**config.mk**
```make
export PLATFORM = ihp-sg13g2
export DESIGN_NAME = tia_player_graphics_scan
export DESIGN_NICKNAME = d
export VERILOG_FILES = /design/src/rtl/tia_player_graphics_scan.sv
export SDC_FILE = /design/constraint.sdc
export NUM_CORES = 1
export LEC_CHECK = 0
export BUFFER_PORTS_ARGS = -buffer_cell sg13g2_buf_2
export CORE_MARGIN = 20
export CORE_UTILIZATION = 55
export CTS_CLUSTER_SIZE = 4
export DETAILED_ROUTE_END_ITERATION = 10
export GPL_TIMING_DRIVEN = 0
export HOLD_SLACK_MARGIN = 0.03
export PLACE_DENSITY = 0.78
export SYNTH_ARGS = -nofsm -noshare
export SYNTH_HDL_FRONTEND = slang
export SYNTH_SLANG_ARGS = --single-unit
export TNS_END_PERCENT = 1
```
**constraint.sdc**
```tcl
create_clock -name clk -period 2.6 [get_ports clk]
set_clock_uncertainty 0.05 [all_clocks]
set_input_delay 0.52 -clock clk [delete_from_list [all_inputs] [get_ports clk]]
set_output_delay 0.52 -clock clk [all_outputs]
set_load 0.01 [all_outputs]
```
**src/rtl/tia_player_graphics_scan.sv**
```systemverilog
// Player graphics serializer: scans GRPx out one bit per count-gate advance after a start strobe.
// Optional TIA_PLAYER_MISSILE_RESET_EN adds the mrst centre-of-player pulse output.
module tia_player_graphics_scan #(
  parameter int unsigned GRP_WIDTH = 8
) (
  input  logic                 clk,
  input  logic                 r,
  input  logic                 start_bar,
  input  logic                 count_bar,
  input  logic                 grp_wr,
  input  logic [GRP_WIDTH-1:0] grp_data,
  input  logic                 copy_old,
  input  logic                 vdel,
  input  logic                 refl,
`ifdef TIA_PLAYER_MISSILE_RESET_EN
  output logic                 mrst,
`endif
  output logic                 pix_out,
  output logic                 scanning
);

  localparam int unsigned IdxW = (GRP_WIDTH > 1) ? $clog2(GRP_WIDTH) : 1;
  localparam logic [IdxW-1:0] IdxLast = IdxW'(GRP_WIDTH - 1);

  typedef enum logic {StIdle, StScan} state_e;

  state_e                 state_q, state_d;
  logic [IdxW-1:0]        idx_q, idx_d;
  logic [GRP_WIDTH-1:0]   grp_new_q, grp_new_d;
  logic [GRP_WIDTH-1:0]   grp_old_q, grp_old_d;
  logic [GRP_WIDTH-1:0]   sel;
  logic [IdxW-1:0]        bitpos;

  always_comb begin
    grp_new_d = grp_wr ? grp_data : grp_new_q;
    // copy_old always captures the pre-edge new register, even on a simultaneous write
    grp_old_d = copy_old ? grp_new_q : grp_old_q;
    state_d   = state_q;
    idx_d     = idx_q;
    // Start (including retrigger) beats any advance on the same edge
    if (!start_bar) begin
      state_d = StScan;
      idx_d   = '0;
    end else if (state_q == StScan && !count_bar) begin
      if (idx_q == IdxLast) begin
        state_d = StIdle;
        idx_d   = '0;
      end else begin
        idx_d = idx_q + 1'b1;
      end
    end
  end

  always_comb begin
    sel      = vdel ? grp_old_q : grp_new_q;
    bitpos   = refl ? idx_q : (IdxLast - idx_q);
    scanning = (state_q == StScan);
    pix_out  = scanning & sel[bitpos];
  end

  always_ff @(posedge clk) begin
    if (r) begin
      state_q   <= StIdle;
      idx_q     <= '0;
      grp_new_q <= '0;
      grp_old_q <= '0;
    end else begin
      state_q   <= state_d;
      idx_q     <= idx_d;
      grp_new_q <= grp_new_d;
      grp_old_q <= grp_old_d;
    end
  end

`ifdef TIA_PLAYER_MISSILE_RESET_EN
  localparam logic [IdxW-1:0] IdxMid = IdxW'(GRP_WIDTH / 2 - 1);

  logic mrst_q;
  logic adv_mid;

  // Only a genuine advance past the centre pixel counts; a retrigger suppresses it
  assign adv_mid = (state_q == StScan) && start_bar && !count_bar && (idx_q == IdxMid);
  assign mrst    = mrst_q;

  always_ff @(posedge clk) begin
    if (r) begin
      mrst_q <= 1'b0;
    end else begin
      mrst_q <= adv_mid;
    end
  end
`endif

endmodule

```
**ihp-sg13g2_excerpts/config.mk**
```make
# Excerpt of ihp-sg13g2/config.mk
# The design's config.mk overrides what is set with ?=.
export DONT_USE_CELLS += \
sg13g2_lgcp_1 \
sg13g2_sighold \
sg13g2_slgcp_1 \
sg13g2_dfrbp_2
export IO_PLACER_V ?= Metal2
export IO_PLACER_H ?= Metal3
export CORE_MARGIN ?= 17.5
export PLACE_DENSITY ?= 0.65
export MIN_ROUTING_LAYER    ?= Metal2
export MAX_ROUTING_LAYER    ?= Metal5
```
**ihp-sg13g2_excerpts/tech.lef**
```lef
# Excerpt of ihp-sg13g2/lef/sg13g2_tech.lef
LAYER Metal2
  TYPE ROUTING ;
  DIRECTION VERTICAL ;
  PITCH 0.48 ;
  WIDTH 0.20 ;
END Metal2
LAYER Metal3
  TYPE ROUTING ;
  DIRECTION HORIZONTAL ;
  PITCH 0.42 ;
  WIDTH 0.20 ;
END Metal3
LAYER Metal4
  TYPE ROUTING ;
  DIRECTION VERTICAL ;
  PITCH 0.48 ;
  WIDTH 0.20 ;
END Metal4
LAYER Metal5
  TYPE ROUTING ;
  DIRECTION HORIZONTAL ;
  PITCH 0.42 ;
  WIDTH 0.20 ;
END Metal5
# Excerpt of ihp-sg13g2/lef/sg13g2_stdcell.lef
SITE CoreSite
  CLASS CORE ;
  SIZE 0.48 BY 3.78 ;
END CoreSite
```
**ihp-sg13g2_excerpts/setRC.tcl**
```tcl
# Excerpt of ihp-sg13g2/setRC.tcl
# Resistance in kohm and capacitance in pF, per um of wire. Final timing uses extracted values instead.
set_layer_rc -layer Metal2 -resistance 2.53519E-03 -capacitance 1.69121E-04
set_layer_rc -layer Metal3 -resistance 1.54329E-03 -capacitance 1.82832E-04
set_layer_rc -layer Metal4 -resistance 6.31424E-04 -capacitance 1.66454E-04
set_layer_rc -layer Metal5 -resistance 6.84051E-04 -capacitance 8.57431E-05
set_wire_rc -signal -resistance 2.07259E-03 -capacitance 1.73072E-04
set_wire_rc -clock -resistance 2.48603E-03 -capacitance 1.44812E-04
```
**ihp-sg13g2_excerpts/cells.lib**
```liberty
/* Parts of the Liberty data used for synthesis and timing (excerpt, values as in the source). It
   holds, for a selection of cell families, the type with the most instances after synthesis (run
   1). Some cells of the worst setup path after synthesis (run 1) are included. Delay tables are
   given for some arcs of that path. Of an arc's conditions, only those that set its delay on the
   path are kept. Everything else is left out. */
/* ihp-sg13g2/lib/sg13g2_stdcell_typ_1p20V_25C.lib */
library (sg13g2_stdcell_typ_1p20V_25C) {
  delay_model : table_lookup;
  capacitive_load_unit (1,pf);
  leakage_power_unit : "1pW";
  time_unit : "1ns";
  voltage_unit : "1V";
  nom_temperature : 25;
  nom_voltage : 1.2;
  operating_conditions (sg13g2_stdcell_typ_1p20V_25C) {
    process : 1;
    temperature : 25;
    voltage : 1.2;
  }
  lu_table_template (TIMING_DELAY_7x7ds1) {
    variable_1 : input_net_transition;
    variable_2 : total_output_net_capacitance;
  }
  cell (sg13g2_a21oi_1) {
    area : 9.072;
    cell_leakage_power : 114.477;
    pin (Y) {
      direction : "output";
      function : "!((A1*A2)+B1)";
      max_capacitance : 0.3;
    }
    pin (A1) {
      direction : "input";
      capacitance : 0.00301392;
    }
    pin (A2) {
      direction : "input";
      capacitance : 0.00304949;
    }
    pin (B1) {
      direction : "input";
      capacitance : 0.00287829;
    }
  }
  cell (sg13g2_dfrbpq_1) {
    area : 48.9888;
    cell_leakage_power : 510.516;
    pin (Q) {
      direction : "output";
      function : "IQ";
      max_capacitance : 0.3;
    }
    pin (CLK) {
      direction : "input";
      capacitance : 0.00276968;
    }
    pin (D) {
      direction : "input";
      capacitance : 0.00141962;
    }
    pin (RESET_B) {
      direction : "input";
      capacitance : 0.00508666;
    }
    ff (IQ,IQN) {
      clear : "RESET_B'";
      clocked_on : "CLK";
      next_state : "D";
    }
  }
  cell (sg13g2_mux4_1) {
    area : 38.1024;
    cell_leakage_power : 464.975;
    pin (X) {
      direction : "output";
      function : "(A0*(!S0*!S1))+(A1*(S0*!S1))+(A2*(!S0*S1))+(A3*(S0*S1))";
      max_capacitance : 0.3;
      timing () {
        related_pin : "S0";
        timing_sense : negative_unate;
        timing_type : combinational;
        when : "(A2 * !A3 * S1)";
        cell_fall (TIMING_DELAY_7x7ds1) {
          index_1 ("0.0186, 0.0966, 0.174, 0.3294, 0.6408, 1.263, 2.5074");
          index_2 ("0.001, 0.0234, 0.039, 0.0648, 0.108, 0.18, 0.3");
          values ( \
            "0.194835, 0.275779, 0.316005, 0.376246, 0.473544, 0.633285, 0.898353", \
            "0.234428, 0.315231, 0.355565, 0.416041, 0.513167, 0.672991, 0.938279", \
            "0.259685, 0.3404, 0.380296, 0.440952, 0.538142, 0.697789, 0.963171", \
            "0.296848, 0.377372, 0.417106, 0.477745, 0.574825, 0.734406, 0.999884", \
            "0.352369, 0.433161, 0.472763, 0.533236, 0.630368, 0.789764, 1.05485", \
            "0.432988, 0.514317, 0.554269, 0.61458, 0.711835, 0.871289, 1.13639", \
            "0.545097, 0.628162, 0.66899, 0.729649, 0.827378, 0.987331, 1.25271" \
          );
        }
      }
    }
    pin (A0) {
      direction : "input";
      capacitance : 0.0027824;
    }
    pin (A1) {
      direction : "input";
      capacitance : 0.00275974;
    }
    pin (A2) {
      direction : "input";
      capacitance : 0.00278105;
    }
    pin (A3) {
      direction : "input";
      capacitance : 0.00284281;
    }
    pin (S0) {
      direction : "input";
      capacitance : 0.00824878;
    }
    pin (S1) {
      direction : "input";
      capacitance : 0.00501805;
    }
  }
  cell (sg13g2_nand2b_1) {
    area : 9.072;
    cell_leakage_power : 128.618;
    pin (Y) {
      direction : "output";
      function : "!(!A_N*B)";
      max_capacitance : 0.3;
    }
    pin (A_N) {
      direction : "input";
      capacitance : 0.00224218;
    }
    pin (B) {
      direction : "input";
      capacitance : 0.00302537;
    }
  }
  cell (sg13g2_nand3_1) {
    area : 9.072;
    pin (Y) {
      direction : "output";
      function : "!(A*B*C)";
      max_capacitance : 0.3;
      timing () {
        related_pin : "A";
        timing_sense : negative_unate;
        timing_type : combinational;
        cell_rise (TIMING_DELAY_7x7ds1) {
          index_1 ("0.0186, 0.0966, 0.174, 0.3294, 0.6408, 1.263, 2.5074");
          index_2 ("0.001, 0.0234, 0.039, 0.0648, 0.108, 0.18, 0.3");
          values ( \
            "0.0256186, 0.0893872, 0.132626, 0.204086, 0.323584, 0.523091, 0.854981", \
            "0.0492942, 0.132368, 0.176997, 0.248766, 0.368561, 0.568178, 0.900278", \
            "0.0610425, 0.166523, 0.216295, 0.290763, 0.410918, 0.610094, 0.942383", \
            "0.0764684, 0.219743, 0.282208, 0.3685, 0.496372, 0.6983, 1.03041", \
            "0.093772, 0.296743, 0.380926, 0.493789, 0.64748, 0.868578, 1.20932", \
            "0.109851, 0.394886, 0.516224, 0.669968, 0.874703, 1.14801, 1.53438", \
            "0.116703, 0.512206, 0.685813, 0.909425, 1.19502, 1.56868, 2.06045" \
          );
        }
      }
    }
    pin (A) {
      direction : "input";
      capacitance : 0.00287977;
    }
    pin (B) {
      direction : "input";
      capacitance : 0.00300949;
    }
    pin (C) {
      direction : "input";
      capacitance : 0.00297917;
    }
  }
  cell (sg13g2_nor2_1) {
    area : 7.2576;
    cell_leakage_power : 82.9235;
    pin (Y) {
      direction : "output";
      function : "!(A+B)";
      max_capacitance : 0.3;
    }
    pin (A) {
      direction : "input";
      capacitance : 0.00304068;
    }
    pin (B) {
      direction : "input";
      capacitance : 0.00291906;
    }
  }
}
```
The excerpt's cells in the synthesized netlist (run 1)
{"cell": "dfrbpq_1", "n": 20, "area_um2": 979.8}
{"cell": "a21oi_1", "n": 20, "area_um2": 181.4}
{"cell": "nand2b_1", "n": 19, "area_um2": 172.4}
{"cell": "nor2_1", "n": 9, "area_um2": 65.3}
{"cell": "mux4_1", "n": 4, "area_um2": 152.4}
{"cell": "nand3_1", "n": 3, "area_um2": 27.2}
{"cell": "types not in the excerpt (18)", "n": 53, "area_um2": 631.4}
{"cell": "total", "n": 128, "area_um2": 2209.9}

Worst setup path after synthesis (run 1), arc by arc
No wires, ideal clock.
{"block": "synth_path_start", "kind": "in2out", "port_arrival_ns": 0.5200}
{"cell": "buf_16", "arc": "A -> X", "edges": "rise -> rise", "input_transition_ns": 0.0000, "fanout": 10, "load_cap_pF": 0.0577, "cell_delay_ns": 0.0582, "t_out_ns": 0.5782}
{"cell": "mux4_1", "arc": "S0 -> X", "edges": "rise -> fall", "input_transition_ns": 0.0274, "fanout": 1, "load_cap_pF": 0.0028, "cell_delay_ns": 0.2059, "t_out_ns": 0.7841}
{"cell": "mux2_2", "arc": "A1 -> X", "edges": "fall -> fall", "input_transition_ns": 0.0380, "fanout": 1, "load_cap_pF": 0.0028, "cell_delay_ns": 0.1289, "t_out_ns": 0.9131}
{"cell": "nand3_1", "arc": "A -> Y", "edges": "fall -> rise", "input_transition_ns": 0.0367, "fanout": 1, "load_cap_pF": 0.0031, "cell_delay_ns": 0.0375, "t_out_ns": 0.9506}
{"cell": "nand4_1", "arc": "B -> Y", "edges": "rise -> fall", "input_transition_ns": 0.0467, "fanout": 1, "load_cap_pF": 0.0100, "cell_delay_ns": 0.1530, "t_out_ns": 1.1035}
{"block": "synth_path_end", "arrival_ns": 1.1035, "required_ns": 2.0300, "path_slack_ns": 0.9265}

==> results.md, run 1 <==
Run status:
- The flow ran to the end, and the final reports show no timing, DRC or antenna violations.

Global routing:
- For this run, global-route usage on Metal3 was measured as under 10%.
- The residual overflow from global routing is 0.
- The number of antenna violations at the first check in global routing is 0.
- Global routing consumed, over all layers together, 5.472% of the routing resources.
- Global routing used 15.30% of the available Metal2 tracks.
- The most heavily used metal layer in global routing is Metal2.
- The first-pass GRT wire length is ~6400 um.
- The pin count of the biggest net entering global routing is 9.
- The number of global-route vias before repair is 1027.
- Global routing consumed, on the Metal4 layer, 0% of the routing resources.

CTS:
- The H-tree depth is 2.
- The number of resized instances in the post-cts repair step is 0.
- After clock tree synthesis, the setup repair step added 0 buffers.
- The number of buffers between clock root and the deepest sink is 2.
- The CTS tree is built.
- The number of clock buffers inserted by TritonCTS is 5.
- For this design, the sink count on the clock tree is 20.
- The clock transition at the register clock pins on the worst setup and hold paths after CTS is 0.06 ns.
- The total of hold buffers inserted after clock tree synthesis is 0.
- The source-to-sink clock delay at the later pin of the worst-skew pair is about 0.20 ns.
- The library cell used as clock root buffer is sg13g2_buf_2.

Pwr:
- The analysis attributes to net switching a power of approximately 100 uW.
- The completed layout was analyzed and its total power is roughly 600 uW.
- The maximum vdd drop is about 0.0013 V.
- The switching power share of the total is between 10% and 20%.
- The clock network fraction of design power is ~17%.
- Power spread over the standard cell area amounts to between 200 and 250 nW/um^2.
- Sequential cells account for 72.5% of the total power.
- The internal portion of the total power is between 400 and 500 uW.
- The analysis attributes to cell leakage a power of approximately 86 nW.
- In this run, the combinational gates consume a little over 10% of the power.

Timing:
- Setup violations remaining at the end of the flow were counted as 0.
- The number of pins with negative max-slew slack in the final report was 0.
- The actual transition at the worst max-transition pin is 0.2776 ns.
- For this run, the top clock speed supported by timing is ~460 MHz.
- The portion of the clock cycle consumed by the worst path in the final layout is between 80% and 90%.
- The minimum clock period after layout is 2.180 ns.
- The accumulated negative setup slack is 0 ns.
- The number of hold violations in the final report is 0.
- Final hold analysis gives a worst-case slack of approximately 0.27 ns.
- The remaining max-slew budget at the tightest pin is between 80% and 90%.
- Setup repair after global routing left no endpoint under its margin.
- The max-fanout violation count is 0.

Logic synthesis:
- The count of mapped cells out of synthesis is 128.
- Counting distinct cell types in the post-synthesis netlist gives 24.
- After synthesis the netlist holds a flip-flop and latch count of 20.
- The share of the yosys chip area belonging to registers is approximately 44%.
- A synthesized cell averages approximately 17 um^2.
- The count of warnings emitted by yosys is 1.
- In this run the cell area of the synthesized design comes to 2210 um^2.
- Among all flip-flop cells after synthesis, the most frequent one is sg13g2_dfrbpq_1.

Worst setup path:
- The reg-to-reg critical path endpoint is scanning.
- The number of stages on the worst setup path is 8.
- Following the worst setup path forward leads to its endpoint at pix_out.
- The type of the setup path with the least slack is in -> out.
- The peak fanout along the critical path is 8.
- The slowest stage of the critical path is the sg13g2_mux4_1 cell.
- The required time of the critical path is between 2 and 2.5 ns.
- The minimum setup slack among reg-to-reg paths is between 1.5 and 2 ns.
- The number of cells on the worst reg-to-reg path is 5.
- The critical path endpoint category is a primary output.
- The critical path launch point type is a primary input.
- On the worst path, the slowest cell contributes a delay of 0.30 ns.
- Walking the worst path, the cells encountered are buf_2, buf_16, buf_1, mux4_1, mux2_2, nand4_1, nand4_1, buf_2.
- The startpoint of the most critical register-to-register path is idx_q[2].
- The kind of cell with the highest combined delay along the critical path is buffers and inverters.
- In this run the worst setup path begins at refl.
- The number of buffer and inverter instances along the worst setup path is 4.
- The critical path data arrival time is approximately 1.6 ns.

Placement:
- In this run the tool buffered the top-level ports with 16 buffer cells.
- The placer's final routability congestion estimate is 0.5055.
- The placed wire-length estimate after detailed placement is slightly above 3000 um.
- The total placed instance area is approximately 2500 um^2.

Floorplan:
- From bottom edge to top edge, the die measures 103.4 um.
- The initial cell density of the core is between 50% and 60%.
- The die covers 10690 um^2.
- The floorplan step defined a core boundary enclosing approximately 3800 um^2.
- The die width is around 100 um.
- The flow inserted 0 tap cells.
- During I/O placement, the number of pins put on the boundary was 18.
- The site row count is 16.

Routing:
- The routed length on Metal2 is between 2000 and 2500 um.
- After detailed routing, the average wire length per cell comes to ~22 um.
- In the detailed route, the total length drawn on Metal4 is between 30 and 40 um.
- In the routed design, unresolved DRC markers number 0.
- The count of vias placed by the detailed router is 962.
- Once detail routing completed, the nets flagged for antenna violations numbered 0.
- The post-detailed-route via-to-cell ratio is ~5.5.
- Before antenna repair, the detailed router went through 4 iterations.
- The first-iteration detailed-routing DRC count is between 60 and 70.
- The routed design has about 3800 um of wire.
- After detailed routing, the Metal3 layer carries around 1600 um of wire.

Layout:
- The finished cells cover around 2600 um^2.
- Compared with the post-synthesis result, the final layout area differs by 17.16%.
- At the end of the flow, the number of nets in the layout was just under 200.
- The filler cells instantiated in the layout total 206.
- The number of antenna diodes in the final layout is 0.
- Summing all multi-input logic gate instances after layout gives 1047 um^2.
- The share of post-route cells with drive strength above 1 is 15.43%.
- The combined flip-flop and latch cell area is around 980 um^2.

Run:
- The tool flagged a number of max-cap violations equal to 0.

Worst hold path:
- The worst min-delay path category is reg -> reg.
[cell type report]
class	count	share of cell area (%)
multi-input combinational	98	40.43
sequential	20	37.84
timing repair buffer	23	7.568
buffer	7	6.377
tie	20	5.606
clock buffer	5	1.752
inverter	2	0.4205
[power by group through the flow]
stage / Sequential (mW) / Clock, mW / Combinational [mW]
2_1_floorplan: 0.438 / 0 / 0.0410
3_3_place_gp: 0.440 / 0 / 0.0557
3_5_place_dp: 0.441 / 0 / 0.0604
4_1_cts: 0.433 / 0.105 / 0.0606
5_1_grt: 0.434 / 0.118 / 0.0673
6_report: 0.433 / 0.103 / 0.0611
[metal layers]
metal	vias to the layer above	share of wire, %
Metal5	-	0.37
Metal4	2	0.93
Metal3	13	41
Metal2	413	58
Metal1	534	-
[cell usage in the layout (no fill, tap or decap), drive strengths merged]
| master | synthesis | final |
|---|---|---|
| a21oi | 20 | 20 |
| a221oi | 1 | 1 |
| a22oi | 1 | 1 |
| buf | 7 | 35 |
| dfrbpq | 20 | 20 |
| inv | 2 | 2 |
| mux2 | 4 | 4 |
| mux4 | 4 | 4 |
| nand2 | 19 | 19 |
| nand2b | 19 | 19 |
| nand3 | 3 | 3 |
| nand3b | 2 | 2 |
| nand4 | 5 | 5 |
| nor2 | 9 | 9 |
| nor2b | 3 | 3 |
| o21ai | 1 | 1 |
| or2 | 2 | 2 |
| or3 | 1 | 1 |
| tiehi | 1 | 20 |
| xnor2 | 2 | 2 |
| xor2 | 2 | 2 |
[kinds of logic after synthesis]
kind of cell,Yosys count,synth area share (%)
simple gates,63,24.63
compound gates,23,9.769
flops,20,44.34
buf+inv,9,7.964
mux,8,10.35
xor+xnor,4,2.627
other cells,1,0.3284
[registers in the layout, indices dropped and copies added, names as in the netlist]
| name | flops |
|---|---|
| idx_q | 3 |
| grp_new_q | 8 |
| grp_old_q | 8 |
| scanning | 1 |
[worst min path at each step]
| stage | from | end | depth (start not counted) |
|---|---|---|---|
| 5_1_grt | grp_old_q[6] | grp_old_q[6] | 2 |
| 3_5_place_dp | grp_old_q[4] | grp_old_q[4] | 2 |
| 4_1_cts | grp_new_q[5] | grp_old_q[5] | 2 |
| 6_report | grp_new_q[4] | grp_old_q[4] | 2 |
| 3_3_place_gp | grp_old_q[0] | grp_old_q[0] | 2 |
| 2_1_floorplan | grp_new_q[3] | grp_old_q[3] | 2 |
[synthesized netlist by cell type, types with 3 or more instances]
master | count | share of area, %
sg13g2_a21oi_1 | 20 | 8.2
sg13g2_dfrbpq_1 | 20 | 44
sg13g2_nand2_1 | 19 | 6.2
sg13g2_nand2b_1 | 19 | 7.8
sg13g2_nor2_1 | 9 | 3.0
sg13g2_nand4_1 | 5 | 2.5
sg13g2_buf_1 | 4 | 1.3
sg13g2_mux4_1 | 4 | 6.9
sg13g2_buf_16 | 3 | 6.2
sg13g2_nand3_1 | 3 | 1.2
[through the flow]
stage	setup slack [ns]	util, %	cells
final	0.4196	68.08	175
after global routing	0.3127	68.08	175
after CTS	0.4180	68.08	175
after detailed placement	0.4251	66.89	170
after global placement	0.7384	65.55	163
after floorplan	0.9265	-	147
[worst reg2reg max path, stage by stage (launching register included)]
cell and delay [ns]:
sg13g2_dfrbpq_1 0.25, sg13g2_buf_16 0.10, sg13g2_buf_1 0.22, sg13g2_nand4_1 0.18, sg13g2_nand2_1 0.07, sg13g2_a21oi_1 0.07
Note: power is estimated with default switching activity, not from simulation.
==> run 2, diff against run 1 <==
--- a/config.mk
+++ b/config.mk
@@ -7,12 +7,12 @@
 export LEC_CHECK = 0
 export BUFFER_PORTS_ARGS = -buffer_cell sg13g2_buf_2
 export CORE_MARGIN = 20
-export CORE_UTILIZATION = 55
+export CORE_UTILIZATION = 51
 export CTS_CLUSTER_SIZE = 4
 export DETAILED_ROUTE_END_ITERATION = 10
 export GPL_TIMING_DRIVEN = 0
 export HOLD_SLACK_MARGIN = 0.03
-export PLACE_DENSITY = 0.78
+export PLACE_DENSITY = 0.76
 export SYNTH_ARGS = -nofsm -noshare
 export SYNTH_HDL_FRONTEND = slang
 export SYNTH_SLANG_ARGS = --single-unit
==> constraint.sdc (replaced) <==
create_clock -name clk -period 1.8 [get_ports clk]
set_clock_uncertainty 0.05 [all_clocks]
set_input_delay 0.36 -clock clk [delete_from_list [all_inputs] [get_ports clk]]
set_output_delay 0.36 -clock clk [all_outputs]
set_load 0.01 [all_outputs]
==> results.md, run 2 (synthesis gave the netlist of run 1 again) <==
Run status:
- The run finished with clean final reports.

CTS:
- The clock transition at the register clock pins on the worst setup and hold paths after CTS is approximately 0.05 ns.
- The H-tree was split into 2 levels.
- The number of buffers between clock root and the deepest sink is 2.
- The total of hold buffers inserted after clock tree synthesis is 0.
- The clock sink total is 20.
- The CTS tree is built.
- The number of buffers inserted to repair setup after CTS is 0.
- The number of clock buffers inserted by TritonCTS is 5.
- The source-to-sink clock delay at the later pin of the worst-skew pair is 0.20 ns.
- The library cell used as clock root buffer is sg13g2_buf_2.

Timing:
- The number of hold violations in the final report is 0.
- Across all setup checks in the final design, the least slack found is 0.08585 ns.
- The minimum clock period after layout is around 1.7 ns.
- The portion of the clock cycle consumed by the worst path in the final layout is roughly 95%.
- At the pin with the least slew margin, the transition time is about 0.17 ns.
- The max-fanout violation count is 0.
- Setup repair after global routing left no endpoint under its margin.
- The count of endpoints failing setup in the final report is 0.
- For this run, the top clock speed supported by timing is between 500 and 600 MHz.
- The remaining max-slew budget at the tightest pin is around 93%.
- The number of pins with negative max-slew slack in the final report was 0.
- Adding up every negative setup slack in the final design gives 0 ns.

Floorplan:
- After floorplanning, the core was sized to cover 3948 um^2.
- Measured along the y axis, the die boundary spans between 100 and 150 um.
- The floorplan die area is between 10000 and 15000 um^2.
- The flow inserted 0 tap cells.
- For this design the top-level I/O count stands at 18.
- The site row count is 16.
- The die width is ~110 um.
- For this configuration, the core starts out at a cell density of 55.97%.

Pwr:
- The share of total power dissipated in the clock network is between 15 and 20%.
- The power density over cell area is 330.8 nW/um^2.
- The switching power share of the total is about 17%.
- The net switching power is roughly 140 uW.
- The part of the total power dissipated in sequential elements is between 70 and 80%.
- The worst-case IR drop observed on VDD is roughly 0.0053 V.
- The internal power contribution is 720.5 uW.
- In this run, the combinational gates consume 10.3% of the power.
- The static leakage is 95.26 nW.

Layout:
- The largest registers in the layout are grp_new_q: 8 flops, grp_old_q: 8 flops, idx_q: 3 flops.
- After routing the design area is around 2600 um^2.
- The number of diodes added for antenna fixing is 0.
- The number of nets at the end of the flow is approximately 190.
- In the layout the commonest cells are 22 x sg13g2_buf_2, 20 x sg13g2_a21oi_1, 20 x sg13g2_tiehi, 19 x sg13g2_nand2_1, 19 x sg13g2_nand2b_1.
- Compared with the post-synthesis result, the final layout area differs by 18.06%.
- In the final layout, the share of cells above drive strength 1 is 18.29%.
- Leaving out fill and tap cells, the most frequent cell in the layout is sg13g2_buf_2.
- The finished layout holds between 150 and 200 standard cells, fillers aside.

Placement:
- Input and output buffers added on the ports amount to 16.
- The placed wire-length estimate after detailed placement is 3043 um.
- The post-placement cell count is 170.
- In this run the cell area measured after placement is roughly 2500 um^2.
- Routability-driven placement finished with a final weighted congestion of 0.5073.
- The worst-case setup slack after placement is -0.01039 ns.

Routing:
- The routed length on Metal2 is ~2100 um.
- The count of vias placed by the detailed router is 978.
- The routed design uses 79 um of Metal4 wire.
- For this block, the initial DRC count from the detailed router was around 110.
- Routed signal wires occupy layers up through Metal4.
- The routed design uses 1604 um of Metal3 wire.
- The first TritonRoute pass finished after 4 iterations.
- The count of nets left with antenna violations once routing finished came out at 0.
- The post-detailed-route via-to-cell ratio is 5.589.
- In the routed design, unresolved DRC markers number 0.
- For this block, the routed nets add up to 3763 um of wire.
- The average routed wire per standard cell is between 20 and 25 um.

Global routing:
- The number of antenna violations at the first check in global routing is 0.
- The number of global-route vias before repair was roughly 1000.
- The pin count of the biggest net entering global routing is 9.
- The first global-routing pass estimated about 6200 um of wire.
- Global routing used between 5 and 6% of the available tracks across all layers.
- The residual overflow from global routing is 0.

Worst setup path:
- The worst reg2reg path depth is 5.
- Data arrives at the worst endpoint at about 1.3 ns.
- Counting stages on the worst path, the most repeated cell is sg13g2_buf_2.
- The critical path goes through buf_2, buf_16, buf_2, mux4_1, mux2_2, nand4_1, nand4_1, buf_2.
- Counting buffers and inverters, the worst setup path is 8 cells deep.
- The largest individual stage delay along the critical path comes from the cell sg13g2_mux4_1.
- The required time of the critical path is roughly 1.4 ns.
- Together, buffers and inverters on the worst path number 4.
- The critical path endpoint category is a primary output.
- The largest single stage delay on the critical path is ~0.25 ns.
- The top cell family by delay on the critical path is buffers and inverters.
- The critical path launch point type is a primary input.
- The setup check on the worst reg-to-reg path leaves a slack of about 0.93 ns.
- The peak fanout along the critical path is 8.
- The type of the setup path with the least slack is in -> out.

Run:
- The number of max-capacitance violations reported is 0.

Worst hold path:
- The worst min-delay path category is in -> reg.
- The number of cells on the worst hold path is 2.
## run 2: changes by cell type in the layout (fill, tap and decap cells not counted)
cell	delta
sg13g2_buf_1	-3
sg13g2_buf_2	+1
sg13g2_buf_4	+2
sg13g2_dfrbpq_1	-2
sg13g2_dfrbpq_2	+2
## run 2: power by group through the flow
| stage | sequential [mW] | combinational [mW] | clock [mW] |
|---|---|---|---|
| 2_1_floorplan | 0.633 | 0.0592 | 0 |
| 6_report | 0.627 | 0.0885 | 0.148 |
| 5_1_grt | 0.627 | 0.0971 | 0.169 |
| 3_5_place_dp | 0.636 | 0.0869 | 0 |
| 4_1_cts | 0.626 | 0.0876 | 0.153 |
| 3_3_place_gp | 0.636 | 0.0806 | 0 |
## run 2: metal layers
metal   vias up  track usage [%]
Metal1      533                -
Metal2      429            13.88
Metal3       16            8.033
Metal4        0                0
Metal5        -                0
## run 2: repair_timing
action                                  in CTS  in global routing
pin swaps                                    0                  3
endpoints found under the setup margin       1                  1
resized for setup                            3                  4
## run 2: per-stage QoR
| stage | hold slack, ns | total power, mW | util, % |
|---|---|---|---|
| 3_3_place_gp | 0.2533 | 0.7166 | 63.14 |
| 4_1_cts | 0.2614 | 0.8668 | 65.72 |
| 3_5_place_dp | 0.2620 | 0.7233 | 64.43 |
| 6_report | 0.2665 | 0.8630 | 66.08 |
| 2_1_floorplan | 0.2311 | 0.6921 | - |
| 5_1_grt | 0.2541 | 0.8928 | 66.08 |
## run 2: layout make-up
class | count | area, um^2
Buffer | 7 | 165.1
Tie cell | 20 | 145.2
Inverter | 2 | 10.89
Clock buffer | 5 | 45.36
Multi-Input combinational cell | 98 | 1047
Fill cell | 212 | 1339
Timing Repair Buffer | 23 | 212.3
Sequential cell | 20 | 983.4
## run 2: worst register-to-register path, stage delays in order (launching register included)
cell and delay [ns]:
sg13g2_dfrbpq_2 0.23, sg13g2_buf_16 0.08, sg13g2_buf_4 0.11, sg13g2_nand4_1 0.11, sg13g2_xor2_1 0.12, sg13g2_nor2_1 0.06
## run 2: path summary, 6_finish.rpt
kind	start	endpoint
hold / removal	start_bar	scanning
setup / recovery	refl	pix_out
setup reg to reg	idx_q[0]	idx_q[2]
hold reg to reg	grp_new_q[5]	grp_old_q[5]
